<file path="src/rtl/key_event_ctrl.sv">
// key_event_ctrl: PS/2 scan-code decoder feeding a fall-through event FIFO,
// with live held-key tracking for five game keys and a sticky overflow flag.
module key_event_ctrl #(
  parameter int FIFO_DEPTH     = 4,
  parameter int PREFIX_TIMEOUT = 100000
) (
  input  logic       clk,
  input  logic       rst,
  input  logic [7:0] rx_data,
  input  logic       rx_valid,
  output logic       evt_valid,
  input  logic       evt_ready,
  output logic [7:0] evt_code,
  output logic       evt_ext,
  output logic       evt_break,
  output logic [4:0] held,
  output logic       ovf,
  input  logic       ovf_clr
);
  localparam int AW = $clog2(FIFO_DEPTH);
  localparam int TW = $clog2(PREFIX_TIMEOUT + 1);
  localparam logic [TW-1:0] TLAST = TW'(PREFIX_TIMEOUT - 1);
  typedef enum logic [1:0] {IDLE, EXT, BRK, EXT_BRK} state_t;
  state_t state, state_nxt;
  logic [TW-1:0] tcnt, tcnt_nxt;
  logic emit, pend, full, pop, wr, is_pre, is_junk;
  logic [9:0] pend_ev, head;
  logic [9:0] mem [FIFO_DEPTH];
  logic [AW-1:0] rd_ptr, wr_ptr;
  logic [AW:0] count;
  logic [4:0] hmask;
  assign is_pre  = rx_data == 8'hE0 || rx_data == 8'hF0;
  assign is_junk = rx_data inside {8'h00, 8'hAA, 8'hE1, 8'hFA, 8'hFE, 8'hFF};
  // A prefix byte never emits; in a non-idle state it either advances or aborts.
  always_comb begin
    state_nxt = state;
    tcnt_nxt  = '0;
    emit      = 1'b0;
    if (rx_valid) begin
      state_nxt = state == IDLE ? (rx_data == 8'hE0 ? EXT : rx_data == 8'hF0 ? BRK : IDLE)
                : (state == EXT && rx_data == 8'hF0) ? EXT_BRK : IDLE;
      emit      = !is_pre && !(state == IDLE && is_junk);
    end else if (state != IDLE) begin
      state_nxt = tcnt == TLAST ? IDLE : state;
      tcnt_nxt  = tcnt == TLAST ? '0 : tcnt + 1'b1;
    end
  end
  always_ff @(posedge clk or posedge rst) begin
    if (rst) begin
      state   <= IDLE;
      tcnt    <= '0;
      pend    <= 1'b0;
      pend_ev <= '0;
    end else begin
      state   <= state_nxt;
      tcnt    <= tcnt_nxt;
      pend    <= emit;
      pend_ev <= {state == BRK || state == EXT_BRK, state == EXT || state == EXT_BRK, rx_data};
    end
  end
  assign pop       = evt_valid && evt_ready;
  assign full      = count == (AW+1)'(FIFO_DEPTH);
  assign wr        = pend && (!full || pop);
  assign head      = mem[rd_ptr];
  assign evt_valid = count != '0;
  assign evt_code  = evt_valid ? head[7:0] : '0;
  assign evt_ext   = evt_valid && head[8];
  assign evt_break = evt_valid && head[9];
  assign hmask = {!pend_ev[8] && pend_ev[7:0] == 8'h29,
                  pend_ev[8] && pend_ev[7:0] == 8'h75,
                  pend_ev[8] && pend_ev[7:0] == 8'h72,
                  pend_ev[8] && pend_ev[7:0] == 8'h74,
                  pend_ev[8] && pend_ev[7:0] == 8'h6B};
  always_ff @(posedge clk) begin
    if (wr) mem[wr_ptr] <= pend_ev;
  end
  // Held keys follow every decoded event, even ones the full FIFO drops.
  always_ff @(posedge clk or posedge rst) begin
    if (rst) begin
      rd_ptr <= '0;
      wr_ptr <= '0;
      count  <= '0;
      ovf    <= 1'b0;
      held   <= '0;
    end else begin
      rd_ptr <= pop ? rd_ptr + 1'b1 : rd_ptr;
      wr_ptr <= wr ? wr_ptr + 1'b1 : wr_ptr;
      count  <= count + (AW+1)'(wr) - (AW+1)'(pop);
      ovf    <= (pend && full && !pop) || (ovf && !ovf_clr);
      held   <= pend ? (pend_ev[9] ? held & ~hmask : held | hmask) : held;
    end
  end
endmodule

</file>
<file path="config.mk">
export PLATFORM = asap7
export DESIGN_NAME = key_event_ctrl
export DESIGN_NICKNAME = d
export VERILOG_FILES = /design/src/rtl/key_event_ctrl.sv
export SDC_FILE = /design/constraint.sdc
export NUM_CORES = 1
export LEC_CHECK = 0
export BUFFER_PORTS_ARGS = -buffer_cell BUFx2_ASAP7_75t_R
export CAP_MARGIN = 15
export CORE_ASPECT_RATIO = 0.5
export CORE_MARGIN = 1.2
export CORE_UTILIZATION = 35
export CORNER = WC
export CTS_BUF_LIST = BUFx4_ASAP7_75t_R BUFx8_ASAP7_75t_R
export DETAILED_ROUTE_END_ITERATION = 6
export GPL_TIMING_DRIVEN = 0
export SYNTH_ARGS = -nofsm -noshare
export SYNTH_HDL_FRONTEND = slang
export SYNTH_SLANG_ARGS = --single-unit
export TNS_END_PERCENT = 1
</file>
<file path="constraint.sdc">
# times in ps, capacitances in fF
create_clock -name clk -period 460 [get_ports clk]
set_input_delay 46 -clock clk [delete_from_list [all_inputs] [get_ports clk]]
set_output_delay 46 -clock clk [all_outputs]
set_load 5 [all_outputs]
</file>
# Word-level counts from Yosys, hierarchy flattened
# Memory sizes are Yosys's and may differ from the RTL's.
# Cells that the tools add are included.
[word_totals] reg_bits=43 ramBits=40 in_bits=13 n_memories=1
[op_classes] mux=15 addsub=5 reduce_logical=34 n_eq_ne=17 bitwise=3
[mem_list] memory="mem" words=4 word_bits=10 rd=1 rd_clocked_by_memory_dff=0 write_ports=1 line="28" rtl="logic [9:0] mem [FIFO_DEPTH];"
[ops] cell="$eq A8 B8 Y1 const B" n=7
[ops] cell="$mux W17" n=3
[ops] cell="$eq A8 B7 Y1 const B" n=4
[ops] cell="$add A17 B1 Y17 const B" n=1
[ops] cell="$eq A17 B17 Y1 const B" n=1
[ops] cell="$logic_and A1 B1 Y1" n=15
[ops] cell="$mux W2" n=7
[ops] cell="$eq A8 B6 Y1 const B" n=1
[ops] cell="$logic_not A8 Y1" n=1
[ops] cell="$mux W8" n=1
[ops] cell="$logic_not A1 Y1" n=6
[ops] cell="$reduce_bool A2 Y1" n=3
[ops] cell="$reduce_bool A6 Y1" n=1
[ops] cell="$and A5 B5 Y5" n=1
[ops] cell="$logic_or A1 B1 Y1" n=5
[ops] cell="$mux W5" n=1
[ops] cell="$not A5 Y5" n=1
[ops] cell="$or A5 B5 Y5" n=1
[ops] cell="$add A2 B1 Y2 const B" n=2
[ops] cell="$eq A2 B2 Y1 const B" n=2
[ops] cell="$add A3 B1 Y3" n=1
[ops] cell="$eq A3 B3 Y1 const B" n=1
[ops] cell="$mux W1" n=3
[ops] cell="$reduce_bool A3 Y1" n=1
[ops] cell="4 further kinds" n=4

# Logic depth before layout (Yosys ltp)
# Gate-level depths: netlist of the first run.
[depth] word_depth=6 ltp_mapped=7

# Worst setup path after synthesis of the first run
# Ideal clock, no wire load.
[synth_path] kind="register to register" from="reg tcnt[0]" to="reg tcnt[11]" n_path_buf=2 stages_incl_launch_ff=7 slack_ps=23.7 arrival_time_ps=403.9 period_less_slack_ps=436.3 path_cell_list="DFFASRHQNx1 -> OR5x1 -> BUFx6f -> OR5x1 -> OAI21x1 -> OA211x2 -> BUFx6f"
[synth_between] elab_chain_len=4 word_cells_on_any_way=5 cone_classes="1 x add/sub; 1 x eq/ne; 3 x mux"
[synth_lines] item="start: declaration" line="25" rtl="logic [TW-1:0] tcnt, tcnt_nxt;"
[synth_lines] item="start signal: assignment" line="56" rtl="tcnt <= tcnt_nxt;"
[synth_lines] item="$add A17 B1 Y17 / $eq A17 B17 Y1 (equally long branches)" line="45" rtl="tcnt_nxt = tcnt == TLAST ? '0 : tcnt + 1'b1;"
[synth_lines] item="$mux W17 (*)" line="45"
[synth_lines] item="$mux W17 (*)" line="43" rtl="end else if (state != IDLE) begin"
[synth_lines] item="$mux W17 (*)" line="39" rtl="if (rx_valid) begin"
[synth_lines] item="net tcnt_nxt[11]" line="25"
# Mark *: on every way through the listed nets, which the timed path passes. The rest lies on a longest branch.
# A chain may end at the register's enable or synchronous reset.

# Worst setup path in the final report of the first run
[layout_path] from="reg rd_ptr[1]" to="out evt_code[7]"
[layout_between] elab_chain_len=2
[layout_lines] item="start: declaration" line="29" rtl="logic [AW-1:0] rd_ptr, wr_ptr;"
[layout_lines] item="start signal: assignment" line="86" rtl="rd_ptr <= pop ? rd_ptr + 1'b1 : rd_ptr;"
[layout_lines] item="$mem_v2 Z4 W10"
[layout_lines] item="$mux W8" line="66" rtl="assign evt_code = evt_valid ? head[7:0] : '0;"
[layout_lines] item="end: declaration" line="13" rtl="output logic [7:0] evt_code,"
# Every way passes these cells.

==> flow_metrics.tcl, run 1 <==
set metrics [dict create \
    power_density_nw_per_um2 10400 \
    drt_wl_total_um 1200 \
    place_ws_ps 5.99 \
    grt_setup_unrepaired "yes" \
    numCtsBuffers 9 \
    crit_path_end_kind "output port" \
    grt_max_degree 22 \
    grt_overflow 0 \
    m2_length_um 510 \
    syn2layout_area_growth_pct 20.1 \
    finalSetupViolCount 0 \
    cts_root_buf "BUFx4" \
    numClockSinks 83 \
    synth_largest_area_cell "DFFASRHQNx1" \
    fin_skew_ps 7.67 \
    m4WireLength_um 61 \
    yosysTopAreaCellShare 0.274 \
    ioPinCount 30 \
    timing.fmax_mhz 2210 \
    timing.final.crit_share 0.983 \
    power_mw 0.741 \
    worstPathRequired_ps 414 \
    synth.top_cells.by_area "DFFASRHQNx1 (27%), DFFHQNx1 (20%), OA21x2 (5.8%), AOI21x1 (5.5%), AND3x1 (5.0%)" \
    post-dp-hpwl_um 832 \
    multi_input_area_um2 27.4 \
    routed-wl-m3_um 592 \
    worstSkewPairLatency_ps 96 \
    dp.cells 555 \
    async_flop_share 0.518 \
    final_cells 604 \
    start_util 0.364 \
    die_x_um 20.8 \
    cts_max_level 3 \
    min_period_ps 452 \
    vias 4124 \
    drive_gt1_frac 0.357 \
    syn_inst 416 \
    routed_via_density 6.83 \
    grt_pass1_vias 3799 \
    core-area_um2 164 \
    clockBufferDepth 2 \
    hold_viol_final 0 \
    antennaDiodeCount 0 \
    fin_nets 547 \
    ir_worst_vdd_uv 2600 \
    ys.flop_type "DFFASRHQNx1" \
    antenna_left 0 \
    relSlewSlack 0.481 \
    worst_pin_slew_ps 166 \
    ys_warn_count 1 \
    worst_slack_ps 7.65 \
    drcViolationCount 0 \
    maxSlewViolCount 0 \
    clk_pin_slew_ps 42 \
    grt_pass1_wl_um 1890 \
    synth_seq_cells 83 \
    io_buffers 29 \
    netlist_area_um2 59.5 \
    detailed_place.area_um2 65.9 \
    die_h_um 11.6 \
    cellLeakagePower_nw 733 \
    startpoint_type "register" \
    critPathArrivalTime_ps 406 \
    seqCellArea_um2 28.0 \
    track_usage 0.0614 \
    row_count 33 \
    first_iter_violations 85 \
    final_util 0.437 \
    outcome "finished clean" \
    die_area_um2 242 \
    wire_per_inst_um 1.99 \
    final_cell_area_um2 71.5 \
    crit_fanout 10 \
    maxCapViolCount 0 \
    ys_seq_area_frac 0.470 \
    firstDrtPassIters 3 \
    critPathKind "reg2out" \
    synth.distinct_cells 33 \
    syn_avg_cell_area_um2 0.143 \
    fill_cells 827 \
    tritoncts "built" \
    hp-class "in2async" \
    place.gp.congestion 0.541 \
]
[cell usage in the layout, fill, tap and decap left out, drive strengths merged]
cell and count:
AND5 1, AO211 1, AOI21 28, XNOR2 5
DFFHQN 40, NAND2 33, OA21 34, XOR2 6
AO32 1, NOR2 9, DFFASRHQN 43, OA31 1
AND2 8, AOI211 2, INV 50, AND4 4
OA211 23, OAI21 8, OR3 20, OR2 6
BUF 98, FA 1, NOR3 3, TIEHI 43
CKINVDC 3, OR5 7, NAND3 3, AO21 13
OR4 10, AND3 34
[per-stage QoR]
stage / setup TNS (ps) / hold slack (ps)
2_1_floorplan: 0 / 27.1
5_1_grt: -21.9 / 0.816
3_5_place_dp: 0 / 57.5
4_1_cts: -6.29 / 0.0593
6_report: 0 / 6.28
3_3_place_gp: 0 / 56.8
[per-layer routing]
layer,global-route usage,vias up,part of all wire
M1,-,1620,-
M2,0.140,2323,0.43
M3,0.122,145,0.49
M4,0.0209,36,0.051
M5,0.0164,0,0.029
M6,0,0,0
M7,0,-,0
[flip-flops by register name, summed over array words and instances, names as in the netlist]
name and cells:
count 3, held 5, mem 40, ovf 1
pend 1, pend_ev 10, rd_ptr 2, state 2
tcnt 17, wr_ptr 2
[final cells by class]
type,count,share of cell area
Multi-Input combinational cell,261,0.384
Clock inverter,7,0.0186
Tie cell,43,0.0263
Buffer,25,0.0335
Inverter,46,0.0284
Timing Repair Buffer,64,0.0784
Tap cell,66,0.0269
Sequential cell,83,0.391
Clock buffer,9,0.0129
[what timing repair did]
| action | in CTS | in global routing |
|---|---|---|
| gates resized for setup | 12 | 23 |
| hold endpoints to repair | 17 | 2 |
| setup endpoints to repair | 14 | 12 |
| pin swaps | 0 | 0 |
| setup buffers | 6 | 3 |
| hold buffers | 21 | 2 |
| cloned | 1 | 0 |
[kinds of logic (layout without fill, tap and decap cells)]
group | count (synthesis) | in the layout | share of synthesized area
other | 1 | 43 | 0.000735
XOR/XNOR | 11 | 11 | 0.0297
flip-flops | 83 | 83 | 0.470
AND/OR/NAND/NOR | 138 | 138 | 0.219
buffers and inverters | 71 | 151 | 0.0681
adder cells (fa/ha/maj) | 1 | 1 | 0.00343
AO/OA/AOI/OAI | 111 | 111 | 0.209
[Yosys cell counts, drive strengths merged, types with 3 or more instances]
cell and count:
XNOR2 5, AO21 13, NOR2 9, NAND2 33, DFFHQN 40, DFFASRHQN 43, OR2 6, INV 46
AND2 8, OA21 34, OA211 23, AOI21 28, OAI21 8, NOR3 3, OR3 20, AND3 34
NAND3 3, OR5 7, XOR2 6, AND4 4, BUF 25, OR4 10
[critical path: stages, from the launching register on]
cell and delay [ps]:
DFFASRHQNx1 93, BUFx6f 37, BUFx12f 30, NAND2x1 15
OA211x2 57, OA21x2 39, BUFx3 36
[path summary, 6_finish.rpt]
| check | cells after the start | slack (ps) | from | to |
|---|---|---|---|---|
| max | 6 | 8 | rd_ptr[1] | evt_code[7] |
| min | 4 | 6 | rst | count[2] |
| max reg2reg | 6 | 11 | tcnt[2] | tcnt[11] |
| min reg2reg | 1 | 78 | mem[2][6] | mem[2][6] |
| max in group asynchronous | 6 | 329 | rst | pend_ev[2] |
| min in group clk | 3 | 7 | rx_data[5] | pend_ev[5] |
[power breakdown]
group / internal (mW) / switching [mW] / leakage [nW]
Sequential: 0.229 / 0.0306 / 218
Clock: 0.0356 / 0.0657 / 26.5
Combinational: 0.191 / 0.188 / 488
Total: 0.456 / 0.284 / 733
(Power assumes the default switching activity.)
==> run 2, diff against run 1 <==
--- a/config.mk
+++ b/config.mk
@@ -7,5 +7,4 @@
 export LEC_CHECK = 0
 export BUFFER_PORTS_ARGS = -buffer_cell BUFx2_ASAP7_75t_R
-export CAP_MARGIN = 15
 export CORE_ASPECT_RATIO = 0.5
 export CORE_MARGIN = 1.2
@@ -15,4 +14,5 @@
 export DETAILED_ROUTE_END_ITERATION = 6
 export GPL_TIMING_DRIVEN = 0
+export SETUP_SLACK_MARGIN = 50.0
 export SYNTH_ARGS = -nofsm -noshare
 export SYNTH_HDL_FRONTEND = slang
==> constraint.sdc (replaced) <==
# times in ps, capacitances in fF
create_clock -name clk -period 460 [get_ports clk]
set_input_delay 46 -clock clk [delete_from_list [all_inputs] [get_ports clk]]
set_output_delay 46 -clock clk [all_outputs]
set_load 10 [all_outputs]
==> run 2 against run 1 <==
Setup slack improved by 1.3 ps. Core utilization is 0.26 points higher. Non-clock buffer count unchanged. First-iteration DRC count is 34% lower. Critical path depth unchanged. Total power grew 9.7%. Critical endpoint is now evt_code[0]. Largest cell class unchanged. Largest power group unchanged.
==> flow_metrics.tcl, run 2 (same netlist as run 1, synthesis figures left out) <==
set metrics [dict create \
    outcome "finished clean" \
    worstPathRequired_ps 414 \
    track_usage 0.0612 \
    firstDrtPassIters 3 \
    grt_pass1_wl_um 1900 \
    start_util 0.364 \
    mostFrequentLayoutCells "BUFx2 (60), INVx1 (45), DFFASRHQNx1 (43), TIEHIx1 (43), DFFHQNx1 (40)" \
    critPathKind "reg2out" \
    cts_root_buf "BUFx4" \
    final_util 0.439 \
    routed-wl-m3_um 571 \
    regToRegSetupSlack_ps 17 \
    relSlewSlack 0.469 \
    grt_pass1_vias 3811 \
    crit_fanout 10 \
    clk_pin_slew_ps 40 \
    drt_wl_total_um 1190 \
    drive_gt1_frac 0.364 \
    final_common_cell "BUFx2" \
    fin_nets 547 \
    maxCapViolCount 0 \
    grt_setup_unrepaired "yes" \
    fill_cells 812 \
    io_buffers 29 \
    regToRegEndpoint "tcnt[11]" \
    antenna_left 0 \
    startpoint_type "register" \
    die_h_um 11.6 \
    whs_path_depth 4 \
    die_x_um 20.8 \
    top_register "mem" \
    fin_hold_ws_ps 4.76 \
    whs_endpoint "ovf" \
    routed_via_density 6.80 \
    syn2layout_area_growth_pct 20.8 \
    first_iter_violations 56 \
    place.gp.congestion 0.544 \
    fin_skew_ps 6.02 \
    vias 4109 \
    finalSetupViolCount 0 \
    tritoncts "built" \
    crit_path_end_kind "output port" \
    ioPinCount 30 \
    wire_per_inst_um 1.97 \
    reg2regPathDepth 6 \
    largest_reg_flops 40 \
    hold_viol_final 0 \
    rr_startpoint "tcnt[3]" \
    critPathArrivalTime_ps 405 \
    worst_pin_slew_ps 170 \
    row_count 33 \
    numCtsBuffers 9 \
    m4WireLength_um 67 \
    core-area_um2 164 \
    m2_length_um 508 \
    die_area_um2 242 \
    tns_ps 0 \
    biggestRegsByFlops "mem (40), tcnt (17), pend_ev (10)" \
    timing.fmax_mhz 2220 \
    power_mw 0.812 \
    cts_max_level 3 \
    worstSkewPairLatency_ps 94 \
    grt_overflow 0 \
    grt_max_degree 19 \
    post-dp-hpwl_um 834 \
    power_density_nw_per_um2 11300 \
    worst_slack_ps 8.94 \
    maxSlewViolCount 0 \
    hp-class "in2reg" \
    numClockSinks 83 \
    clockBufferDepth 2 \
    min_from "ovf_clr" \
    ir_worst_vdd_uv 2940 \
    place_ws_ps 8.71 \
    cellLeakagePower_nw 751 \
    min_period_ps 451 \
    antennaDiodeCount 0 \
    drcViolationCount 0 \
    timing.final.crit_share 0.981 \
]
## run 2: changes by cell type in the layout (fill, tap and decap cells not counted), sizes merged
cell	before	now
CKINVDC	3	1
INV	50	51
BUF	98	99
## run 2: critical path, stage by stage (launching register included)
cell	delay (ps)
DFFASRHQNx1	93
BUFx6f	37
BUFx12f	31
NAND2x1	14
OA211x2	55
OA21x2	41
BUFx6f	36
## run 2: repair_timing
item                                    4_1_cts  5_1_grt
pin swaps                                     1       31
hold buffers                                 20        2
gates cloned                                  1        0
hold endpoints to repair                     18        2
endpoints found under the setup margin       25       47
setup buffers                                10        0
resized for setup                            45       14
## run 2: layout make-up
| class | instances | area, µm² | share of cell area |
|---|---|---|---|
| Sequential cell | 83 | 28.0 | 0.389 |
| Inverter | 46 | 2.03 | 0.0282 |
| Clock buffer | 10 | 1.09 | 0.0152 |
| Tap cell | 66 | 1.92 | 0.0268 |
| Buffer | 25 | 2.49 | 0.0347 |
| Clock inverter | 6 | 0.787 | 0.0110 |
| Timing Repair Buffer | 64 | 5.96 | 0.0830 |
| Tie cell | 43 | 1.88 | 0.0262 |
| Multi-Input combinational cell | 261 | 27.7 | 0.386 |
## run 2: worst max path at each step
| stage | start | endpoint | slack, ps |
|---|---|---|---|
| final | rd_ptr[1] | evt_code[0] | 9 |
| after global routing | rd_ptr[1] | evt_ext | -5 |
| after CTS | rd_ptr[1] | evt_code[3] | 5 |
| after detailed placement | tcnt[0] | tcnt[11] | 9 |
| after global placement | tcnt[0] | tcnt[11] | 7 |
| after floorplan | tcnt[0] | tcnt[11] | 27 |
## run 2: power breakdown
group | switching (mW) | internal (mW) | leakage [nW]
sequential | 0.0304 | 0.229 | 218
clock | 0.0628 | 0.0396 | 27.8
combinational | 0.240 | 0.210 | 505
## run 2: stage by stage
step,instance area [µm²],instances
floorplan,61.3,458
global placement,65.4,553
detailed placement,65.8,555
CTS,71.2,602
global route,71.9,604
finish,71.9,604
## run 2: metal layers
metal	vias to the layer above	part of all wire	track usage
M1	1619	-	-
M2	2299	0.43	0.144
M3	157	0.48	0.121
M4	34	0.056	0.0171
M5	0	0.033	0.0167
M6	0	0	0
M7	-	0	0
==> run 3, diff against run 2 <==
MAX_ROUTING_LAYER = M5   (was default)
==> run 3 against run 2 <==
Global-route usage is 1.8 points higher. First-iteration DRC count is 11% higher. Sequential cell count stayed put. Critical path type unchanged. Critical path depth stayed put.
==> flow_metrics.tcl, run 3 (same netlist as run 1, synthesis figures left out) <==
set metrics [dict create \
    start_util 0.364 \
    hp-class "in2reg" \
    syn2layout_area_growth_pct 20.8 \
    critPathKind "reg2out" \
    routed_via_density 6.76 \
    place.gp.congestion 0.574 \
    routed-wl-m3_um 573 \
    worstPathRequired_ps 414 \
    crit_fanout 10 \
    rr_startpoint "tcnt[3]" \
    cts_max_level 3 \
    worst_pin_slew_ps 172 \
    grt_setup_unrepaired "yes" \
    worst_slack_ps 9.24 \
    regToRegSetupSlack_ps 18 \
    tritoncts "built" \
    fin_hold_ws_ps 5.57 \
    firstDrtPassIters 3 \
    numCtsBuffers 9 \
    whs_path_depth 4 \
    crit_path_end_kind "output port" \
    die_h_um 11.6 \
    maxCapViolCount 0 \
    grt_max_degree 19 \
    biggestRegsByFlops "mem (40), tcnt (17), pend_ev (10)" \
    fin_nets 546 \
    final_common_cell "BUFx2" \
    grt_pass1_wl_um 1900 \
    drt_wl_total_um 1180 \
    track_usage 0.0795 \
    antenna_left 0 \
    hold_viol_final 0 \
    timing.final.crit_share 0.980 \
    numClockSinks 83 \
    min_from "ovf_clr" \
    core-area_um2 164 \
    mostFrequentLayoutCells "BUFx2 (58), INVx1 (45), DFFASRHQNx1 (43), TIEHIx1 (43), DFFHQNx1 (40)" \
    vias 4079 \
    grt_overflow 0 \
    highest_layer "M5" \
    crit_start "rd_ptr[1]" \
    final_util 0.439 \
    timing.fmax_mhz 2220 \
    drcViolationCount 0 \
    row_count 33 \
    largest_reg_flops 40 \
    post-dp-hpwl_um 834 \
    io_buffers 29 \
    grt_pass1_vias 3771 \
    fill_cells 806 \
    worstSkewPairLatency_ps 94 \
    place_ws_ps 8.67 \
    m4WireLength_um 58 \
    startpoint_type "register" \
    m2_length_um 515 \
    die_area_um2 242 \
    min_period_ps 451 \
    relSlewSlack 0.464 \
    top_register "mem" \
    finalSetupViolCount 0 \
    wire_per_inst_um 1.96 \
    clk_pin_slew_ps 40 \
    cellLeakagePower_nw 753 \
    reg2regPathDepth 6 \
    power_density_nw_per_um2 11300 \
    first_iter_violations 62 \
    antennaDiodeCount 0 \
    cts_root_buf "BUFx4" \
    maxSlewViolCount 0 \
    power_mw 0.814 \
    ir_worst_vdd_uv 2950 \
    drive_gt1_frac 0.363 \
    critPathArrivalTime_ps 405 \
    outcome "finished clean" \
    fin_skew_ps 5.86 \
    die_x_um 20.8 \
    ioPinCount 30 \
    clockBufferDepth 2 \
    detailed_place.area_um2 65.8 \
    final_cell_area_um2 71.9 \
]
==> run 3: cell types whose count changed in the layout (fill, tap and decap cells not counted), sizes merged <==
cell	delta
BUF	-1
==> run 3: cell type report <==
class	instances	area, µm²	share of cell area
clock inverters	6	0.787	0.0110
plain buffers	25	2.57	0.0357
repair buffers	63	5.89	0.0819
multi-input cells	261	27.7	0.386
inverters	46	2.03	0.0282
flip-flops and latches	83	28.0	0.389
tie cells	43	1.88	0.0262
well taps	66	1.92	0.0268
clock buffers	10	1.09	0.0152
==> run 3: worst max-delay path, stage by stage, from the launching register on <==
cell	delay, ps
DFFASRHQNx1	93
BUFx6f	37
BUFx12f	30
NAND2x1	15
OA211x2	56
OA21x2	40
BUFx6f	35
==> run 3: worst paths after layout <==
| kind | end |
|---|---|
| max | evt_code[7] |
| min | ovf |
| max reg2reg | tcnt[11] |
| min reg2reg | mem[0][3] |
| max in group asynchronous | tcnt[9] |
| min in group asynchronous | count[1] |
==> run 3: power breakdown <==
group | internal, mW | leakage, nW | switching (mW)
clock network | 0.0396 | 27.8 | 0.0630
registers | 0.229 | 218 | 0.0304
logic | 0.211 | 507 | 0.240
==> run 3: repair_timing <==
action,4_1_cts,5_1_grt
pin swaps,1,30
setup endpoints to repair,25,47
setup buffers,10,0
hold buffers,20,1
gates cloned,1,0
resized for setup,45,16
endpoints found under the hold margin,18,1
==> run 3: through the flow <==
| stage | TNS (ps) | std cells |
|---|---|---|
| floorplan | 0 | 458 |
| global placement | 0 | 553 |
| detailed placement | 0 | 555 |
| CTS | 0 | 602 |
| global route | -22.3 | 603 |
| finish | 0 | 603 |
==> run 3: routing by layer <==
| layer | vias up | global-route usage |
|---|---|---|
| M7 | - | - |
| M6 | 0 | - |
| M5 | 0 | 0.0148 |
| M4 | 35 | 0.0166 |
| M3 | 140 | 0.122 |
| M2 | 2287 | 0.144 |
| M1 | 1617 | - |
